This run uses the IHP SG13G2 PDK with a modified .lib file. The gates' delay, capacitance and power values were changed, so the results differ from those of the original IHP SG13G2. The other PDK files (.lef, .gds, wire RC) are unchanged.

==> config.mk <==
export PLATFORM = ihp-sg13g2
export DESIGN_NAME = cube_root_seq
export DESIGN_NICKNAME = d
export VERILOG_FILES = /design/src/rtl/cube_root_seq.sv
export SDC_FILE = /design/constraint.sdc
export NUM_CORES = 1
export LEC_CHECK = 0
export BUFFER_PORTS_ARGS = -buffer_cell sg13g2_buf_4
export CAP_MARGIN = 20
export CORE_MARGIN = 20
export CORE_UTILIZATION = 35
export CTS_CLUSTER_SIZE = 8
export DETAILED_ROUTE_END_ITERATION = 16
export LIB_FILES = /design/modified/sg13g2_stdcell_typ_1p20V_25C.lib
export PLACE_DENSITY_LB_ADDON = 0.1
export SETUP_SLACK_MARGIN = 0.5
export SYNTH_ARGS = -nofsm -noshare
export SYNTH_HDL_FRONTEND = slang
export SYNTH_SLANG_ARGS = --single-unit
==> constraint.sdc <==
create_clock -name clk -period 10.79 [get_ports clk]
set_input_delay 1.6185 -clock clk [delete_from_list [all_inputs] [get_ports clk]]
set_output_delay 1.6185 -clock clk [all_outputs]
set_load 0.02 [all_outputs]
==> src/rtl/cube_root_seq.sv <==
// rtl/cube_root_seq.sv - sequential bit-serial integer cube root with start/done handshake
//
// Computes root = floor(cbrt(data_in)) and remainder = data_in - root^3.
// One root bit is resolved per SQ/CUBE state pair. A single multiplier is
// shared: SQ forms cand*cand and CUBE forms sq*cand.
//
// Ports:
//   clk        rising-edge clock
//   rst_n      asynchronous active-low reset
//   start      request, sampled only in IDLE or DONE
//   data_in    unsigned operand (IN_W bits), captured on the accepting edge
//   busy       high while in SQ or CUBE
//   done       one-cycle pulse, high while in DONE
//   root       floor cube root (ROOT_W bits), updated on DONE entry only
//   remainder  data_in - root^3 (IN_W bits), updated on DONE entry only
//   exact      (only with CUBE_ROOT_EXACT_EN defined) remainder was zero
//
// Optional feature macro: CUBE_ROOT_EXACT_EN

module cube_root_seq #(
   parameter int IN_W = 12
) (
   input  logic                        clk,
   input  logic                        rst_n,
   input  logic                        start,
   input  logic [IN_W-1:0]             data_in,
   output logic                        busy,
   output logic                        done,
   output logic [((IN_W+2)/3)-1:0]     root,
`ifdef CUBE_ROOT_EXACT_EN
   output logic [IN_W-1:0]             remainder,
   output logic                        exact
`else
   output logic [IN_W-1:0]             remainder
`endif
);

   localparam int ROOT_W = (IN_W + 2) / 3;
   localparam int SQ_W   = 2 * ROOT_W;
   localparam int CUBE_W = 3 * ROOT_W;
   localparam int IDX_W  = (ROOT_W > 1) ? $clog2(ROOT_W) : 1;

   typedef enum logic [1:0] {
      IDLE = 2'd0,
      SQ   = 2'd1,
      CUBE = 2'd2,
      DONE = 2'd3
   } state_t;

   state_t state, next_state;

   logic [IN_W-1:0]   x;
   logic [ROOT_W-1:0] acc;
   logic [CUBE_W-1:0] best_cube;
   logic [IDX_W-1:0]  idx;
   logic [SQ_W-1:0]   sq;

   logic [ROOT_W-1:0] cand;
   logic [CUBE_W-1:0] mul_a;
   logic [CUBE_W-1:0] prod;
   logic [CUBE_W-1:0] x_ext;
   logic              fit;
   logic [ROOT_W-1:0] new_acc;
   logic [CUBE_W-1:0] new_best;
   logic [CUBE_W-1:0] diff;
   logic              accept;

   assign accept = ((state == IDLE) || (state == DONE)) && start;

   // Candidate keeps all already-accepted bits and trials the current one.
   assign cand  = acc | (ROOT_W'(1) << idx);
   assign x_ext = CUBE_W'(x);

   // Shared multiplier: SQ squares the candidate, CUBE multiplies the
   // stored square by the candidate. The product always fits in CUBE_W.
   assign mul_a = (state == SQ) ? CUBE_W'(cand) : CUBE_W'(sq);
   assign prod  = mul_a * CUBE_W'(cand);

   assign fit      = (prod <= x_ext);
   assign new_acc  = fit ? cand : acc;
   assign new_best = fit ? prod : best_cube;
   assign diff     = x_ext - new_best;

   assign busy = (state == SQ) || (state == CUBE);

   always_ff @(posedge clk or negedge rst_n) begin
      if (!rst_n) state <= IDLE;
      else        state <= next_state;
   end

   always_comb begin
      next_state = state;
      case (state)
         IDLE: if (start) next_state = SQ;
         SQ:   next_state = CUBE;
         CUBE: next_state = (idx == '0) ? DONE : SQ;
         DONE: next_state = start ? SQ : IDLE;
         default: next_state = IDLE;
      endcase
   end

   always_ff @(posedge clk or negedge rst_n) begin
      if (!rst_n) begin
         x         <= '0;
         acc       <= '0;
         best_cube <= '0;
         idx       <= '0;
         sq        <= '0;
         root      <= '0;
         remainder <= '0;
         done      <= 1'b0;
`ifdef CUBE_ROOT_EXACT_EN
         exact     <= 1'b0;
`endif
      end else begin
         done <= (next_state == DONE);
         if (accept) begin
            x         <= data_in;
            acc       <= '0;
            best_cube <= '0;
            idx       <= IDX_W'(ROOT_W - 1);
         end else if (state == SQ) begin
            sq <= prod[SQ_W-1:0];
         end else if (state == CUBE) begin
            acc       <= new_acc;
            best_cube <= new_best;
            if (idx != '0) begin
               idx <= idx - 1'b1;
            end else begin
               // Last bit resolved: publish the result as DONE is entered.
               root      <= new_acc;
               remainder <= diff[IN_W-1:0];
`ifdef CUBE_ROOT_EXACT_EN
               exact     <= (diff == '0);
`endif
            end
         end
      end
   end

endmodule

==> ihp-sg13g2_excerpts/config.mk <==
# Excerpt of ihp-sg13g2/config.mk
# A value set with ?= is a default, which the design's own settings replace.
export DONT_USE_CELLS += \
sg13g2_lgcp_1 \
sg13g2_sighold \
sg13g2_slgcp_1 \
sg13g2_dfrbp_2
export IO_PLACER_V ?= Metal2
export IO_PLACER_H ?= Metal3
export MIN_ROUTING_LAYER    ?= Metal2
export MAX_ROUTING_LAYER    ?= Metal5
==> ihp-sg13g2_excerpts/tech.lef <==
# Excerpt of ihp-sg13g2/lef/sg13g2_tech.lef
LAYER Metal1
  TYPE ROUTING ;
  DIRECTION HORIZONTAL ;
  PITCH 0.42 ;
  WIDTH 0.16 ;
END Metal1
LAYER Metal2
  TYPE ROUTING ;
  DIRECTION VERTICAL ;
  PITCH 0.48 ;
  WIDTH 0.20 ;
END Metal2
LAYER Metal3
  TYPE ROUTING ;
  DIRECTION HORIZONTAL ;
  PITCH 0.42 ;
  WIDTH 0.20 ;
END Metal3
LAYER Metal4
  TYPE ROUTING ;
  DIRECTION VERTICAL ;
  PITCH 0.48 ;
  WIDTH 0.20 ;
END Metal4
LAYER Metal5
  TYPE ROUTING ;
  DIRECTION HORIZONTAL ;
  PITCH 0.42 ;
  WIDTH 0.20 ;
END Metal5
# Excerpt of ihp-sg13g2/lef/sg13g2_stdcell.lef
SITE CoreSite
  CLASS CORE ;
  SIZE 0.48 BY 3.78 ;
END CoreSite
==> ihp-sg13g2_excerpts/setRC.tcl <==
# Excerpt of ihp-sg13g2/setRC.tcl
# kohm/um and pF/um, for estimates until the routed wires are extracted.
set_layer_rc -layer Metal2 -resistance 2.53519E-03 -capacitance 1.69121E-04
set_layer_rc -layer Metal3 -resistance 1.54329E-03 -capacitance 1.82832E-04
set_layer_rc -layer Metal4 -resistance 6.31424E-04 -capacitance 1.66454E-04
set_layer_rc -layer Metal5 -resistance 6.84051E-04 -capacitance 8.57431E-05
set_wire_rc -signal -resistance 2.07259E-03 -capacitance 1.73072E-04
set_wire_rc -clock -resistance 2.48603E-03 -capacitance 1.44812E-04
==> ihp-sg13g2_excerpts/modified/cells.lib <==
/* modified .lib (not the original values) */
/* An excerpt, not the whole library; the values are the modified ones that the flow read. It holds,
   for a selection of cell families, the type with the most total area after synthesis of the first
   run. It also covers part of the worst setup path after synthesis of the first run. Some of that
   path's arcs have their delay table, with only the index points near the path's slews and loads.
   Where several tables fit an arc's edges, the slowest sets its delay; tables that set no delay on
   this path are left out. The other tables are samples, cut to their first index points. Other
   cells, attributes and tables are omitted. */
/* /design/modified/sg13g2_stdcell_typ_1p20V_25C.lib (modified) */
library (sg13g2_stdcell_typ_1p20V_25C) {
  delay_model : table_lookup;
  capacitive_load_unit (1,pf);
  leakage_power_unit : "1pW";
  time_unit : "1ns";
  voltage_unit : "1V";
  input_threshold_pct_fall : 50;
  input_threshold_pct_rise : 50;
  nom_voltage : 1.2;
  output_threshold_pct_fall : 50;
  output_threshold_pct_rise : 50;
  slew_lower_threshold_pct_fall : 20;
  slew_lower_threshold_pct_rise : 20;
  slew_upper_threshold_pct_fall : 80;
  slew_upper_threshold_pct_rise : 80;
  power_lut_template (POWER_7x7ds1) {
    variable_1 : input_transition_time;
    variable_2 : total_output_net_capacitance;
  }
  lu_table_template (TIMING_DELAY_7x7ds1) {
    variable_1 : input_net_transition;
    variable_2 : total_output_net_capacitance;
  }
  power_lut_template (passive_POWER_7x1ds1) {
    variable_1 : input_transition_time;
  }
  cell (sg13g2_a21oi_1) {
    area : 9.072;
    cell_leakage_power : 258.718;
    pin (Y) {
      direction : "output";
      function : "!((A1*A2)+B1)";
    }
    pin (A1) {
      direction : "input";
      capacitance : 0.00289336;
    }
    pin (A2) {
      direction : "input";
      capacitance : 0.00292751;
    }
    pin (B1) {
      direction : "input";
      capacitance : 0.00276316;
    }
  }
  cell (sg13g2_a22oi_1) {
    area : 10.8486;
    pin (Y) {
      direction : "output";
      function : "!((A1*A2)+(B1*B2))";
      timing () {
        related_pin : "A2";
        timing_sense : negative_unate;
        timing_type : combinational;
        when : "(A1 * B1)";
        cell_fall (TIMING_DELAY_7x7ds1) {
          index_1 ("0.174, 0.3294, 0.6408");
          index_2 ("0.001, 0.0234, 0.039");
          values ( \
            "0.105056, 0.226145, 0.297132", \
            "0.136164, 0.283395, 0.362491", \
            "0.179597, 0.373851, 0.469825" \
          );
        }
      }
    }
    pin (A1) {
      direction : "input";
      capacitance : 0.00297947;
    }
    pin (A2) {
      direction : "input";
      capacitance : 0.00297186;
    }
    pin (B1) {
      direction : "input";
      capacitance : 0.00291636;
    }
    pin (B2) {
      direction : "input";
      capacitance : 0.00289477;
    }
  }
  cell (sg13g2_and2_1) {
    area : 9.072;
    cell_leakage_power : 298.614;
    pin (X) {
      direction : "output";
      function : "(A*B)";
      timing () {
        related_pin : "A";
        timing_sense : positive_unate;
        timing_type : combinational;
        cell_rise (TIMING_DELAY_7x7ds1) {
          index_1 ("0.0186, 0.0966, 0.174");
          index_2 ("0.001, 0.0234, 0.039");
          values ( \
            "0.0603307, 0.122925, 0.162694", \
            "0.0896234, 0.153103, 0.192804", \
            "0.108846, 0.173077, 0.212984" \
          );
        }
      }
    }
    pin (A) {
      direction : "input";
      capacitance : 0.00244086;
    }
    pin (B) {
      direction : "input";
      capacitance : 0.00243468;
    }
  }
  cell (sg13g2_buf_1) {
    area : 7.2576;
    cell_leakage_power : 229.459;
    pin (X) {
      direction : "output";
      function : "A";
    }
    pin (A) {
      direction : "input";
      capacitance : 0.00248973;
    }
  }
  cell (sg13g2_buf_8) {
    area : 23.5872;
    pin (X) {
      direction : "output";
      function : "A";
      timing () {
        related_pin : "A";
        timing_sense : positive_unate;
        timing_type : combinational;
        cell_rise (TIMING_DELAY_7x7ds1) {
          index_1 ("0.0186, 0.0966");
          index_2 ("0.001, 0.1872, 0.312");
          values ( \
            "0.0486072, 0.111979, 0.150143", \
            "0.0815003, 0.145895, 0.183929" \
          );
        }
      }
    }
    pin (A) {
      direction : "input";
      capacitance : 0.00942236;
    }
  }
  cell (sg13g2_dfrbpq_1) {
    area : 48.9888;
    cell_leakage_power : 1107.82;
    pin (Q) {
      direction : "output";
      function : "IQ";
      timing () {
        related_pin : "CLK";
        timing_sense : non_unate;
        timing_type : rising_edge;
        cell_rise (TIMING_DELAY_7x7ds1) {
          index_1 ("0.0186, 0.0966");
          index_2 ("0.001, 0.0234");
          values ( \
            "0.206332, 0.292454", \
            "0.255926, 0.342807" \
          );
        }
      }
    }
    pin (CLK) {
      direction : "input";
      capacitance : 0.00265889;
      internal_power () {
        rise_power (passive_POWER_7x1ds1) {
          index_1 ("0.0186, 0.0966, 0.174");
          values ( \
            "0.01889, 0.0182295, 0.0182746" \
          );
        }
      }
    }
    pin (D) {
      direction : "input";
      capacitance : 0.00136284;
    }
    pin (RESET_B) {
      direction : "input";
      capacitance : 0.00488319;
    }
    ff (IQ,IQN) {
      clear : "RESET_B'";
      clocked_on : "CLK";
      next_state : "D";
    }
  }
  cell (sg13g2_inv_1) {
    area : 5.4432;
    cell_leakage_power : 76.8639;
    pin (Y) {
      direction : "output";
      function : "!(A)";
      timing () {
        related_pin : "A";
        timing_sense : negative_unate;
        timing_type : combinational;
        cell_rise (TIMING_DELAY_7x7ds1) {
          index_1 ("0.0186, 0.0966, 0.174");
          index_2 ("0.001, 0.0234");
          values ( \
            "0.0255002, 0.105272", \
            "0.0493934, 0.15795", \
            "0.0613295, 0.199677" \
          );
        }
      }
    }
    pin (A) {
      direction : "input";
      capacitance : 0.00309685;
    }
  }
  cell (sg13g2_mux2_1) {
    area : 18.144;
    cell_leakage_power : 512.385;
    pin (X) {
      direction : "output";
      function : "(!S*A0)+(S*A1)";
    }
    pin (A0) {
      direction : "input";
      capacitance : 0.00342008;
    }
    pin (A1) {
      direction : "input";
      capacitance : 0.00354807;
    }
    pin (S) {
      direction : "input";
      capacitance : 0.00621188;
    }
  }
  cell (sg13g2_mux2_2) {
    area : 19.9584;
    pin (X) {
      direction : "output";
      function : "(!S*A0)+(S*A1)";
      timing () {
        related_pin : "S";
        timing_sense : positive_unate;
        timing_type : combinational;
        when : "(!A0 * A1)";
        cell_fall (TIMING_DELAY_7x7ds1) {
          index_1 ("0.0186, 0.0966");
          index_2 ("0.001, 0.0468, 0.078");
          values ( \
            "0.103487, 0.166478, 0.19666", \
            "0.128624, 0.19161, 0.222039" \
          );
        }
      }
    }
    pin (A0) {
      direction : "input";
      capacitance : 0.00340966;
    }
    pin (A1) {
      direction : "input";
      capacitance : 0.00353658;
    }
    pin (S) {
      direction : "input";
      capacitance : 0.00620188;
    }
  }
  cell (sg13g2_nand2_1) {
    area : 7.2576;
    cell_leakage_power : 142.992;
    pin (Y) {
      direction : "output";
      function : "!(A*B)";
    }
    pin (A) {
      direction : "input";
      capacitance : 0.00291479;
    }
    pin (B) {
      direction : "input";
      capacitance : 0.0030079;
    }
  }
  cell (sg13g2_nand4_1) {
    area : 10.8864;
    pin (Y) {
      direction : "output";
      function : "!(A*B*C*D)";
      timing () {
        related_pin : "A";
        timing_sense : negative_unate;
        timing_type : combinational;
        cell_fall (TIMING_DELAY_7x7ds1) {
          index_1 ("0.0186, 0.0966, 0.174");
          index_2 ("0.001, 0.0234");
          values ( \
            "0.0617136, 0.255107", \
            "0.0899465, 0.291061", \
            "0.109839, 0.326965" \
          );
        }
      }
    }
    pin (A) {
      direction : "input";
      capacitance : 0.00289974;
    }
    pin (B) {
      direction : "input";
      capacitance : 0.00304044;
    }
    pin (C) {
      direction : "input";
      capacitance : 0.00305936;
    }
    pin (D) {
      direction : "input";
      capacitance : 0.00302933;
    }
  }
  cell (sg13g2_nor2_1) {
    area : 7.2576;
    cell_leakage_power : 156.725;
    pin (Y) {
      direction : "output";
      function : "!(A+B)";
    }
    pin (A) {
      direction : "input";
      capacitance : 0.00285824;
    }
    pin (B) {
      direction : "input";
      capacitance : 0.00274392;
    }
  }
  cell (sg13g2_nor3_1) {
    area : 9.072;
    pin (Y) {
      direction : "output";
      function : "!(A+B+C)";
      timing () {
        related_pin : "A";
        timing_sense : negative_unate;
        timing_type : combinational;
        cell_fall (TIMING_DELAY_7x7ds1) {
          index_1 ("0.0186, 0.0966, 0.174");
          index_2 ("0.001, 0.0234, 0.039");
          values ( \
            "0.0239105, 0.0676817, 0.0965505", \
            "0.0507449, 0.108079, 0.138874", \
            "0.0666342, 0.139135, 0.174884" \
          );
        }
      }
    }
    pin (A) {
      direction : "input";
      capacitance : 0.00283032;
    }
    pin (B) {
      direction : "input";
      capacitance : 0.00284092;
    }
    pin (C) {
      direction : "input";
      capacitance : 0.00272483;
    }
  }
  cell (sg13g2_o21ai_1) {
    area : 9.072;
    cell_leakage_power : 258.346;
    pin (Y) {
      direction : "output";
      function : "!((A1+A2)*B1)";
      timing () {
        related_pin : "A1";
        timing_sense : negative_unate;
        timing_type : combinational;
        cell_fall (TIMING_DELAY_7x7ds1) {
          index_1 ("0.174, 0.3294");
          index_2 ("0.001, 0.0234, 0.039");
          values ( \
            "0.127638, 0.292943, 0.389155", \
            "0.158287, 0.36146, 0.46853" \
          );
        }
      }
      internal_power () {
        related_pin : "B1";
        rise_power (POWER_7x7ds1) {
          index_1 ("0.0186, 0.0966");
          index_2 ("0.001, 0.0234");
          values ( \
            "0.00198506, 0.00258703", \
            "0.00180529, 0.00231037" \
          );
        }
      }
    }
    pin (A1) {
      direction : "input";
      capacitance : 0.00401214;
    }
    pin (A2) {
      direction : "input";
      capacitance : 0.00397531;
    }
    pin (B1) {
      direction : "input";
      capacitance : 0.00381946;
    }
  }
  cell (sg13g2_or2_1) {
    area : 9.072;
    cell_leakage_power : 312.514;
    pin (X) {
      direction : "output";
      function : "(A+B)";
      timing () {
        related_pin : "B";
        timing_sense : positive_unate;
        timing_type : combinational;
        cell_fall (TIMING_DELAY_7x7ds1) {
          index_1 ("0.0186, 0.0966");
          index_2 ("0.001, 0.0234");
          values ( \
            "0.109241, 0.19151", \
            "0.149831, 0.233199" \
          );
        }
      }
    }
    pin (A) {
      direction : "input";
      capacitance : 0.00237;
    }
    pin (B) {
      direction : "input";
      capacitance : 0.00220524;
    }
  }
  cell (sg13g2_xnor2_1) {
    area : 14.5152;
    cell_leakage_power : 288.255;
    pin (Y) {
      direction : "output";
      function : "!(A^B)";
      timing () {
        related_pin : "B";
        timing_sense : non_unate;
        timing_type : combinational;
        cell_rise (TIMING_DELAY_7x7ds1) {
          index_1 ("0.0966, 0.174");
          index_2 ("0.001, 0.0234");
          values ( \
            "0.0844918, 0.24217", \
            "0.10437, 0.280557" \
          );
        }
      }
      internal_power () {
        related_pin : "B";
        rise_power (POWER_7x7ds1) {
          index_1 ("0.0186, 0.0966");
          index_2 ("0.001, 0.0234, 0.039");
          values ( \
            "0.0136025, 0.0135459, 0.0132373", \
            "0.0130259, 0.0132955, 0.0132299" \
          );
        }
      }
    }
    pin (A) {
      direction : "input";
      capacitance : 0.0059591;
    }
    pin (B) {
      direction : "input";
      capacitance : 0.00539361;
    }
  }
}
Results with the modified .lib:
## Word level (Yosys, flattened, before mapping)

Index checks and enable logic that the tools add are counted.

- Bits in registers: 57
- Bits in latches: 0
- RAM bits: 0
- ROM bits: 0
- Input port bits: 15
- Output and inout bits: 18
- Logic and storage cells: 52
- Memories: 0

- Add/sub/neg operators: 2
- $mul: 1
- Div/mod/pow operators: 0
- $lt $le $gt $ge: 1
- Eq/ne operators: 5
- Shift-type cells: 1
- Multiplexer cells: 17
- Bitwise operators: 4
- Reductions and logical operators: 12

Operator list:

| kind | number |
|---|---|
| two-way mux 12 bit | 4 |
| two-way mux 4 bit | 4 |
| <= comparator 12 bit | 1 |
| multiplier 8 x 4 -> 12 bit | 1 |
| two-way mux 2 bit | 6 |
| subtractor 12 bit | 1 |
| two-way mux 8 bit | 1 |
| one-hot mux 2 bit (4 select lines) | 1 |
| == test 2 bit (second input constant) | 3 |
| nonzero test 2 bit | 3 |
| zero test 2 bit | 2 |
| OR 4 bit | 1 |
| AND reduction 2 bit | 2 |
| AND reduction 4 bit | 1 |
| << shifter 1 x 2 -> 4 bit (first input constant) | 1 |
| NOT 1 bit | 3 |
| AND reduction 3 bit | 1 |
| == test 2 x 1 -> 1 bit (second input constant) | 1 |
| logical OR 1 bit | 2 |
| != test 2 bit (second input constant) | 1 |
| subtractor 2 x 1 -> 2 bit (second input constant) | 1 |
| logical AND 1 bit | 1 |
| two-way mux 1 bit | 1 |

## Depth between registers and ports, before layout

Gate-level depths: netlist of the first run.

- Word-level depth: 9
- Depth in mapped cells: 28

## Least setup slack after synthesis of the first run

OpenSTA, ideal clock, no wires.

- Path type: register to register
- Start: register idx[0]
- End: register remainder[11]
- Arrival: 3.887 ns
- Setup slack: 6.718 ns
- Cell stages (with the launch flop): 26
- Path buffers: 4
- Clock period less this slack: 4.072 ns
- Path through: dfrbpq_1 buf_8 buf_4 nor3_1 or4_1 o21ai_1 nand4_1 xnor2_1 a22oi_1 a221oi_1 o21ai_1 o21ai_1 nand4_1 buf_4 o21ai_1 a21oi_2 buf_8 mux2_2 or2_1 a221oi_1 or4_1 a21oi_2 o21ai_1 o21ai_1 or3_1 a221oi_1

- Word-level cells in the longest chain between the ends: 7

RTL lines:

| element | line | RTL |
|---|---|---|
| start: declaration | 55 | `logic [IDX_W-1:0] idx;` |
| start signal: assignment | 121 | `idx <= IDX_W'(ROOT_W - 1);` |
| start signal: assignment | 128 | `idx <= idx - 1'b1;` |
| << shifter 1 x 2 -> 4 bit | 71 | `assign cand = acc \| (ROOT_W'(1) << idx);` |
| OR 4 bit | 71 |  |
| two-way mux 8 bit | 76 | `assign mul_a = (state == SQ) ? CUBE_W'(cand) : CUBE_W'(sq);` |
| multiplier 8 x 4 -> 12 bit | 77 | `assign prod = mul_a * CUBE_W'(cand);` |
| <= comparator 12 bit | 79 | `assign fit = (prod <= x_ext);` |
| two-way mux 12 bit | 81 | `assign new_best = fit ? prod : best_cube;` |
| subtractor 12 bit | 82 | `assign diff = x_ext - new_best;` |
| end signal: assignment | 132 | `remainder <= diff[IN_W-1:0];` |
| end: declaration | 34 | `output logic [IN_W-1:0] remainder` |

Several ways; a longest one is shown, not always the timed one.
A chain may end at the register's enable or synchronous reset.

## Final worst setup path of the first run

- Start: register state[1]
- End: register remainder[11]

- Word-level cells in the longest chain between the ends: 6

RTL lines:

| element | line | RTL |
|---|---|---|
| start: declaration | 50 | `state_t state, next_state;` |
| start signal: assignment | 88 | `else state <= next_state;` |
| == test 2 x 1 -> 1 bit | 76, 122 |  |
| two-way mux 8 bit | 76 |  |
| multiplier 8 x 4 -> 12 bit | 77 |  |
| <= comparator 12 bit | 79 |  |
| two-way mux 12 bit | 81 |  |
| subtractor 12 bit | 82 |  |

Several ways; a longest one is shown, not always the timed one.

## Use of the excerpt's cells after synthesis of the first run

Cells by type:

| cell type | number | area (µm²) |
|---|---|---|
| dfrbpq_1 | 57 | 2792.4 |
| o21ai_1 | 91 | 825.6 |
| xnor2_1 | 47 | 682.2 |
| nand2_1 | 90 | 653.2 |
| mux2_1 | 28 | 508.0 |
| nor2_1 | 69 | 500.8 |
| a21oi_1 | 51 | 462.7 |
| buf_1 | 40 | 290.3 |
| a22oi_1 | 23 | 249.5 |
| inv_1 | 38 | 206.8 |
| nor3_1 | 20 | 181.4 |
| and2_1 | 17 | 154.2 |
| nand4_1 | 11 | 119.8 |
| buf_8 | 5 | 117.9 |
| or2_1 | 11 | 99.8 |
| mux2_2 | 1 | 20.0 |
| other types (21) | 177 | 2077.5 |
| all cells | 776 | 9942.0 |

## Slew, load and delay along the worst setup path after synthesis of the first run

OpenSTA, ideal clock, no wires.

- Path type: register to register
- Clock arrival at the launching flip-flop: 0.0000 ns

Arc by arc:

| cell type | arc | edge in and out | input transition (ns) | fanout | load (pF) | arc delay (ns) | arrival at the output (ns) |
|---|---|---|---|---|---|---|---|
| dfrbpq_1 | CLK->Q | rise->rise | 0.0000 | 1 | 0.0096 | 0.2274 | 0.2274 |
| buf_8 | A->X | rise->rise | 0.0661 | 8 | 0.0252 | 0.0770 | 0.3044 |
| buf_4 | A->X | rise->rise | 0.0245 | 10 | 0.0321 | 0.0865 | 0.3909 |
| nor3_1 | A->Y | rise->fall | 0.0425 | 2 | 0.0080 | 0.0470 | 0.4378 |
| or4_1 | A->X | fall->fall | 0.0373 | 2 | 0.0068 | 0.2730 | 0.7108 |
| o21ai_1 | A1->Y | fall->rise | 0.0687 | 1 | 0.0029 | 0.1404 | 0.8512 |
| nand4_1 | A->Y | rise->fall | 0.0988 | 2 | 0.0107 | 0.1781 | 1.0293 |
| xnor2_1 | B->Y | fall->rise | 0.1721 | 6 | 0.0204 | 0.2562 | 1.2854 |
| a22oi_1 | A2->Y | rise->fall | 0.2343 | 2 | 0.0056 | 0.1442 | 1.4296 |
| a221oi_1 | A2->Y | fall->rise | 0.0894 | 3 | 0.0107 | 0.2471 | 1.6768 |
| o21ai_1 | A1->Y | rise->fall | 0.2140 | 4 | 0.0177 | 0.2661 | 1.9428 |
| o21ai_1 | B1->Y | fall->rise | 0.1988 | 1 | 0.0032 | 0.1103 | 2.0531 |
| [... 2 more ...] | -- | -- | -- | -- | -- | -- | -- |
| o21ai_1 | A1->Y | fall->rise | 0.0266 | 4 | 0.0146 | 0.2342 | 2.5238 |
| a21oi_2 | B1->Y | rise->fall | 0.2569 | 3 | 0.0184 | 0.1102 | 2.6341 |
| buf_8 | A->X | fall->fall | 0.0953 | 10 | 0.0465 | 0.1008 | 2.7349 |
| mux2_2 | S->X | fall->fall | 0.0305 | 3 | 0.0086 | 0.1178 | 2.8526 |
| or2_1 | B->X | fall->fall | 0.0383 | 2 | 0.0056 | 0.1363 | 2.9890 |
| a221oi_1 | C1->Y | fall->rise | 0.0456 | 1 | 0.0025 | 0.0868 | 3.0758 |
| or4_1 | A->X | rise->rise | 0.1087 | 2 | 0.0078 | 0.1734 | 3.2492 |
| a21oi_2 | B1->Y | rise->fall | 0.0594 | 3 | 0.0133 | 0.0513 | 3.3006 |
| o21ai_1 | A1->Y | fall->rise | 0.0672 | 2 | 0.0073 | 0.1842 | 3.4848 |
| o21ai_1 | A2->Y | rise->fall | 0.1655 | 1 | 0.0022 | 0.1142 | 3.5989 |
| or3_1 | C->X | fall->fall | 0.0706 | 1 | 0.0028 | 0.1750 | 3.7740 |
| a221oi_1 | B1->Y | fall->rise | 0.0433 | 1 | 0.0014 | 0.1135 | 3.8875 |

- Arrival: 3.8875 ns
- Required time: 10.6055 ns
- Setup slack: 6.7181 ns

Results with the modified .lib:
==> results of run 1 <==
flip-flops by register name, summed over array words and instances (netlist names):
name	count
x	12
best_cube	12
acc	4
state	2
idx	2
root	4
remainder	12
done	1
sq	8
cells in the final DEF, fill, tap and decap left out, types with 17 or more instances in the layout:
cell type / instances
sg13g2_o21ai_1: 91
sg13g2_inv_1: 38
sg13g2_dfrbpq_1: 57
sg13g2_a22oi_1: 23
sg13g2_nand2_1: 90
sg13g2_a21oi_1: 51
sg13g2_buf_1: 43
sg13g2_nand3_1: 30
sg13g2_buf_4: 32
sg13g2_mux2_1: 28
sg13g2_a21o_1: 17
sg13g2_nor2_1: 69
sg13g2_and2_1: 17
sg13g2_a221oi_1: 26
sg13g2_nor3_1: 20
sg13g2_xnor2_1: 47
per-layer routing:
layer | up-vias | routed length, µm | share of wire (%) | global-route usage [%]
Metal1 | 2809 | - | - | -
Metal2 | 2597 | 11100 | 48 | 16.8
Metal3 | 145 | 11200 | 48 | 12.6
Metal4 | 0 | 884 | 3.8 | 0.299
Metal5 | - | 0 | 0 | 0
critical path: stages, from the launching register on:
cell and delay (ns):
sg13g2_dfrbpq_1 0.30, sg13g2_nand2b_1 0.22, sg13g2_buf_1 0.19, sg13g2_buf_1 0.18, sg13g2_nand2_1 0.23, sg13g2_nand2b_1 0.27, sg13g2_a21o_1 0.17, sg13g2_a21o_1 0.19
sg13g2_xnor2_1 0.14, sg13g2_o21ai_1 0.18, sg13g2_nand4_1 0.17, sg13g2_o21ai_1 0.35, sg13g2_a21o_1 0.16, sg13g2_nand4_1 0.36, sg13g2_o21ai_1 0.49, sg13g2_a21oi_2 0.24
sg13g2_buf_1 0.18, sg13g2_o21ai_1 0.25, sg13g2_or2_1 0.21, sg13g2_nand3_1 0.14, sg13g2_a21oi_2 0.14, sg13g2_o21ai_1 0.17, sg13g2_o21ai_1 0.22, sg13g2_or3_1 0.16
sg13g2_a221oi_1 0.07
cells by family after synthesis:
family | after synthesis
and+or+nand+nor | 314
AOI/OAI and AO/OA | 215
buffers and inverters | 105
DFF | 57
xor gates and xnor gates | 56
muxes | 29
metrics by stage:
stage	util [%]	instance area, µm²
final	40.0	10900
after global placement	37.0	10100
after CTS	40.0	10900
after detailed placement	37.0	10100
after global routing	40.0	10900
after floorplan	-	9940
cell type report:
class                      instances  area [µm²]  area share [%]
multi-input combinational        614        6300            57.8
sequential                        57        2790            25.6
clock buffer                      24         813            7.45
timing repair buffer              75         777            7.12
inverter                          41         229            2.09
worst max path at each step:
stage,from,endpoint,slack [ns]
after floorplan,idx[0],remainder[11],6.72
after global placement,state[1],remainder[11],5.44
after detailed placement,state[1],remainder[11],5.30
after CTS,state[1],remainder[11],5.23
after global routing,state[1],remainder[11],4.83
final,state[1],remainder[11],5.21
==> implementation parameters, run 1 <==
Parameter                              Value

CTS
  Cts repair resizes    0
  Clock tree from TritonCTS    built
  Clk pin slew, worst setup/hold paths    0.02 ns
  Total number of clock tree sinks    57
  TritonCTS buffer count    17
  Total number of H-tree levels    4
  Cts-stage hold buffer count    0
  Worst-skew pair later-pin latency    0.28 ns
  CTS Root Cell    sg13g2_buf_8
  Post-CTS Setup Repair Bufs    0
  CTS max path bufs    2

Route
  Post-route ant nets    0
  Post-DR wirelength/cell    28.6 µm
  Average vias per placed instance    6.84
  Vias post-DR    5,551
  Initial detailed-routing violation count    280
  TritonRoute pass-1 iters    5
  Total wirelength of the detailed-routed design    23.2 mm
  DRC violations left    0

Placed design
  Cell total after placement    787
  # port buffers    32
  Placement-stage worst setup slack    5.30 ns
  Placer congestion estimate    0.468
  Detail Placement HPWL    18.5 mm

Global route
  Initial antenna violation count    0
  Pin count of the biggest net entering global routing    17
  Total track usage    7.31%
  Wire length of the first global-routing pass    36.3 mm
  Sum of overflow across all layers after global routing    0
  Vias in the first global route    5,478

Logic synthesis
  Simple-gate area share of the yosys netlist    27.4%
  Count of synthesis-stage warnings from yosys    1
  Share of the synthesized area in compound gates (AO/OA/AOI/OAI)    22.5%
  Portion of netlist area occupied by mux cells    5.31%
  Seq cells post-synth    57
  Synthesized cell area    9940 µm²
  Cell taking the most area after synthesis    sg13g2_dfrbpq_1
  Top_reg_cell synth    sg13g2_dfrbpq_1
  Post-synthesis cell type count    37
  Count of mapped cells out of synthesis    776
  Top area cells in the synthesized netlist    sg13g2_dfrbpq_1, sg13g2_o21ai_1, sg13g2_xnor2_1
  Sequential cell area fraction in the yosys report    28.1%
  Number of nets produced by synthesis    791
  Dominant combinational cell family by area after synthesis    simple AND/OR/NAND/NOR gates
  Post-synthesis average cell area    12.8 µm²
  List of most frequent post-synthesis cells    sg13g2_o21ai_1, sg13g2_nand2_1, sg13g2_nor2_1
  Post-synthesis share of cell area spent on xor and xnor gates    8.18%
  Dominant cell by count in the synthesized netlist    sg13g2_o21ai_1
  Area share of the leading cell type in the synthesized netlist    28.1%

STA
  Setup slack of the critical path after layout    5.21 ns
  Pins over their fanout limit    1
  Worst slew pin tran    0.797 ns
  Maximum clock rate    179 MHz
  Tightest hold margin    0.380 ns
  Worst slew margin relative to its limit    68.2%
  Final Hold Violating Endpoints    0
  Final setup fails    0
  Pins over their slew limit    0
  Final TNS setup    0 ns
  Final Skew    0.0312 ns
  Setup repair after global routing missed its margin    no
  Final worst-path cycle share    51.7%
  Shortest clock period the worst path allows after layout    5.58 ns

Setup path
  Required time reported for the critical path endpoint    10.87 ns
  Worst R2R End    remainder[11]
  R2R Path Start    state[1]
  Crit start category    flop
  CP Capture Type    flop
  Critical path class    flop to flop
  Maximum fanout encountered on the critical timing path    8
  Worst reg-to-reg path cell count    24
  Setup slack, reg-to-reg    5.21 ns
  Critical Path AT    5.66 ns

Final layout
  Number of filler cells placed in the layout    1,775
  # diodes    0
  Non-filler instance count after layout    811
  Area Growth Syn to Fin    9.76%
  Layout cell share with drive strength beyond 1    9.12%
  Post-layout net count    821

Outcome
  Status    complete, but fails checks
  Violated checks    max-fanout violations

Floorplanning
  Area inside the core boundary    27,300 µm²
  Die footprint    43,500 µm²
  I/O pin count    33
  Std cell rows    43
  Number of tap instances    0
  Chip Width    209 µm
  Starting density of the core    36.4%
  Die height    209 µm

Hold path
  Hold path endpoint    root[1]
  Worst Hold Depth    2
  Path category of the worst min-delay check    flop to flop
  Worst hold start    root[1]

Flow run
  Max-cap violations    0
Power of run 1 is not shown: default switching activity piles up to over one toggle a cycle in this logic, so the estimate is an artifact.
==> run 2, diff against run 1 <==
ABC_AREA = 1   (was unset)
clock period = 5.3 ns   (was 10.79 ns; I/O delays follow)
Results with the modified .lib:
==> run 2 against run 1 <==
The flow still finishes with violations (max-fanout violations). Via count decreased by 25%. Synthesized cell count shrank 14%. Clock skew shrank 0.015 ns. Utilization rose by 2.4 points. Largest cell class unchanged. Highest routed layer unchanged.
==> implementation parameters, run 2 <==
Parameter                              Value

Logic synthesis
  Simple-gate area share of the yosys netlist    43.2%
  List of most frequent post-synthesis cells    sg13g2_nor2_1, sg13g2_inv_1, sg13g2_dfrbpq_1
  Share of the synthesized area in compound gates (AO/OA/AOI/OAI)    10.5%
  Seq cells post-synth    57
  Area share of the leading cell type in the synthesized netlist    33.8%
  Count of mapped cells out of synthesis    669
  Dominant combinational cell family by area after synthesis    simple AND/OR/NAND/NOR gates
  Post-synthesis cell type count    30
  Post-synthesis average cell area    12.3 µm²
  Top area cells in the synthesized netlist    sg13g2_dfrbpq_1, sg13g2_nor2_1, sg13g2_nor2_2
  Synthesized cell area    8260 µm²
  Number of nets produced by synthesis    684
  Cell taking the most area after synthesis    sg13g2_dfrbpq_1
  Count of synthesis-stage warnings from yosys    1
  Portion of netlist area occupied by mux cells    0.220%
  Sequential cell area fraction in the yosys report    33.8%
  Top_reg_cell synth    sg13g2_dfrbpq_1
  Post-synthesis share of cell area spent on xor and xnor gates    4.04%
  Dominant cell by count in the synthesized netlist    sg13g2_nor2_1

STA
  Pins over their slew limit    0
  Worst slew pin tran    0.306 ns
  Maximum clock rate    235 MHz
  Final worst-path cycle share    80.2%
  Final Hold Violating Endpoints    0
  Final TNS setup    0 ns
  Setup slack of the critical path after layout    1.05 ns
  Shortest clock period the worst path allows after layout    4.25 ns
  Setup repair after global routing missed its margin    no
  Final setup fails    0
  Final Skew    0.0163 ns
  Worst slew margin relative to its limit    87.8%
  Pins over their fanout limit    1

Placed design
  Placer congestion estimate    0.482
  # port buffers    32
  Placement-stage worst setup slack    1.05 ns
  Detail Placement HPWL    13.1 mm

Setup path
  Required time reported for the critical path endpoint    5.41 ns
  Slowest stage delay, CP    0.28 ns
  Cell at the slowest stage of the critical path    sg13g2_dfrbpq_1
  Critical path class    flop to flop
  Critical Path AT    4.36 ns
  Most frequent cell on the critical path    sg13g2_nor2b_2
  Crit start category    flop
  CP Capture Type    flop
  Maximum fanout encountered on the critical timing path    8

Final layout
  Post-layout net count    749
  Largest registers ranked by flip-flop count    best_cube x12, remainder x12, x x12
  Leading cell type in the layout, fill and taps excluded    sg13g2_nor2_1
  Layout cell share with drive strength beyond 1    23.8%
  Area Growth Syn to Fin    15.9%
  Share of the core filled with cells in the final layout    42.4%
  Area occupied by registers    2790 µm²
  Most used cells in the layout excluding fill and tap cells    sg13g2_nor2_1, sg13g2_inv_1, sg13g2_dfrbpq_1
  Number of filler cells placed in the layout    1,452
  Area used by multi-input combinational logic    4790 µm²
  # diodes    0

Floorplanning
  Die footprint    37,500 µm²
  Starting density of the core    36.6%
  I/O pin count    33
  Area inside the core boundary    22,600 µm²
  Chip Width    194 µm
  Number of tap instances    0
  Die height    194 µm
  Std cell rows    39

CTS
  Cts-stage hold buffer count    0
  TritonCTS buffer count    17
  Total number of clock tree sinks    57
  Clk pin slew, worst setup/hold paths    0.02 ns
  CTS Root Cell    sg13g2_buf_8
  Post-CTS Setup Repair Bufs    0
  Worst-skew pair later-pin latency    0.27 ns
  Cts repair resizes    0
  CTS max path bufs    2
  Clock tree from TritonCTS    built
  Total number of H-tree levels    4

Outcome
  Status    complete, but fails checks
  Violated checks    max-fanout violations

Route
  Post-DR wirelength/cell    21.7 µm
  DR top layer    Metal4
  Vias post-DR    4,176
  Initial detailed-routing violation count    138
  TritonRoute pass-1 iters    4
  Post-route ant nets    0
  Metal4 WL post-DR    235 µm
  Wire length on Metal2    8.50 mm
  Average vias per placed instance    5.65
  Total wirelength of the detailed-routed design    16.0 mm
  DRC violations left    0
  Metal3 Routed Length    7.31 mm

Global route
  Sum of overflow across all layers after global routing    0
  Wire length of the first global-routing pass    26.0 mm
  Pin count of the biggest net entering global routing    17
  Total track usage    6.07%
  Initial antenna violation count    0
  Vias in the first global route    4,303

Flow run
  Max-cap violations    0

Hold path
  Path category of the worst min-delay check    flop to flop
run 2: changes by cell type after synthesis, moves of 25 or more:
cell,previous run,this run
sg13g2_nand2_1,90,45
sg13g2_xnor2_1,47,14
sg13g2_nor2_2,1,53
sg13g2_o21ai_1,91,29
sg13g2_a221oi_1,26,1
sg13g2_inv_1,38,80
sg13g2_nor2_1,69,169
sg13g2_mux2_1,28,1
sg13g2_nor3_1,20,45
sg13g2_nand3_1,30,0
sg13g2_buf_1,40,9
run 2: metal layers:
metal | vias to the layer above | global-route usage [%]
Metal1 | 2276 | -
Metal2 | 1858 | 14.7
Metal4 | 0 | 0
Metal3 | 42 | 10.0
Metal5 | - | 0
run 2: layout make-up:
cell class	count	share of cell area, %
multi-input cells	510	50.0
clock buffers	24	8.49
inverters	88	5.34
flip-flops and latches	57	29.2
repair buffers	60	6.97
run 2: metrics by stage:
step,instances,area [µm²],hold WS [ns]
detailed placement,715,8760,0.344
finish,739,9570,0.353
CTS,739,9570,0.354
global route,739,9570,0.369
global placement,715,8760,0.356
floorplan,669,8260,0.320
run 2: kinds of logic after synthesis:
family                 after synthesis
multiplexers                         1
flip-flops                          57
AO/OA/AOI/OAI                       87
buffers and inverters              102
XOR/XNOR                            23
AND/OR/NAND/NOR                    399
run 2: critical path: cells and delay by family, from the launching register on:
kind	cells	cell delay, ns
flip-flops	1	0.28
buffers and inverters	6	0.68
XOR/XNOR	5	0.92
AND/OR/NAND/NOR	32	2.21
run 2: final timing paths:
path	start	endpoint	slack, ns	depth (start not counted)
max in group asynchronous	rst_n	root[0]	3.68	5
max	state[1]	remainder[11]	1.05	43
max reg2reg	state[1]	remainder[11]	1.05	43
min	sq[1]	sq[1]	0.35	1
min reg2reg	sq[1]	sq[1]	0.35	1
min in group asynchronous	rst_n	remainder[5]	0.74	1
Power of run 2 is left out for the same reason.
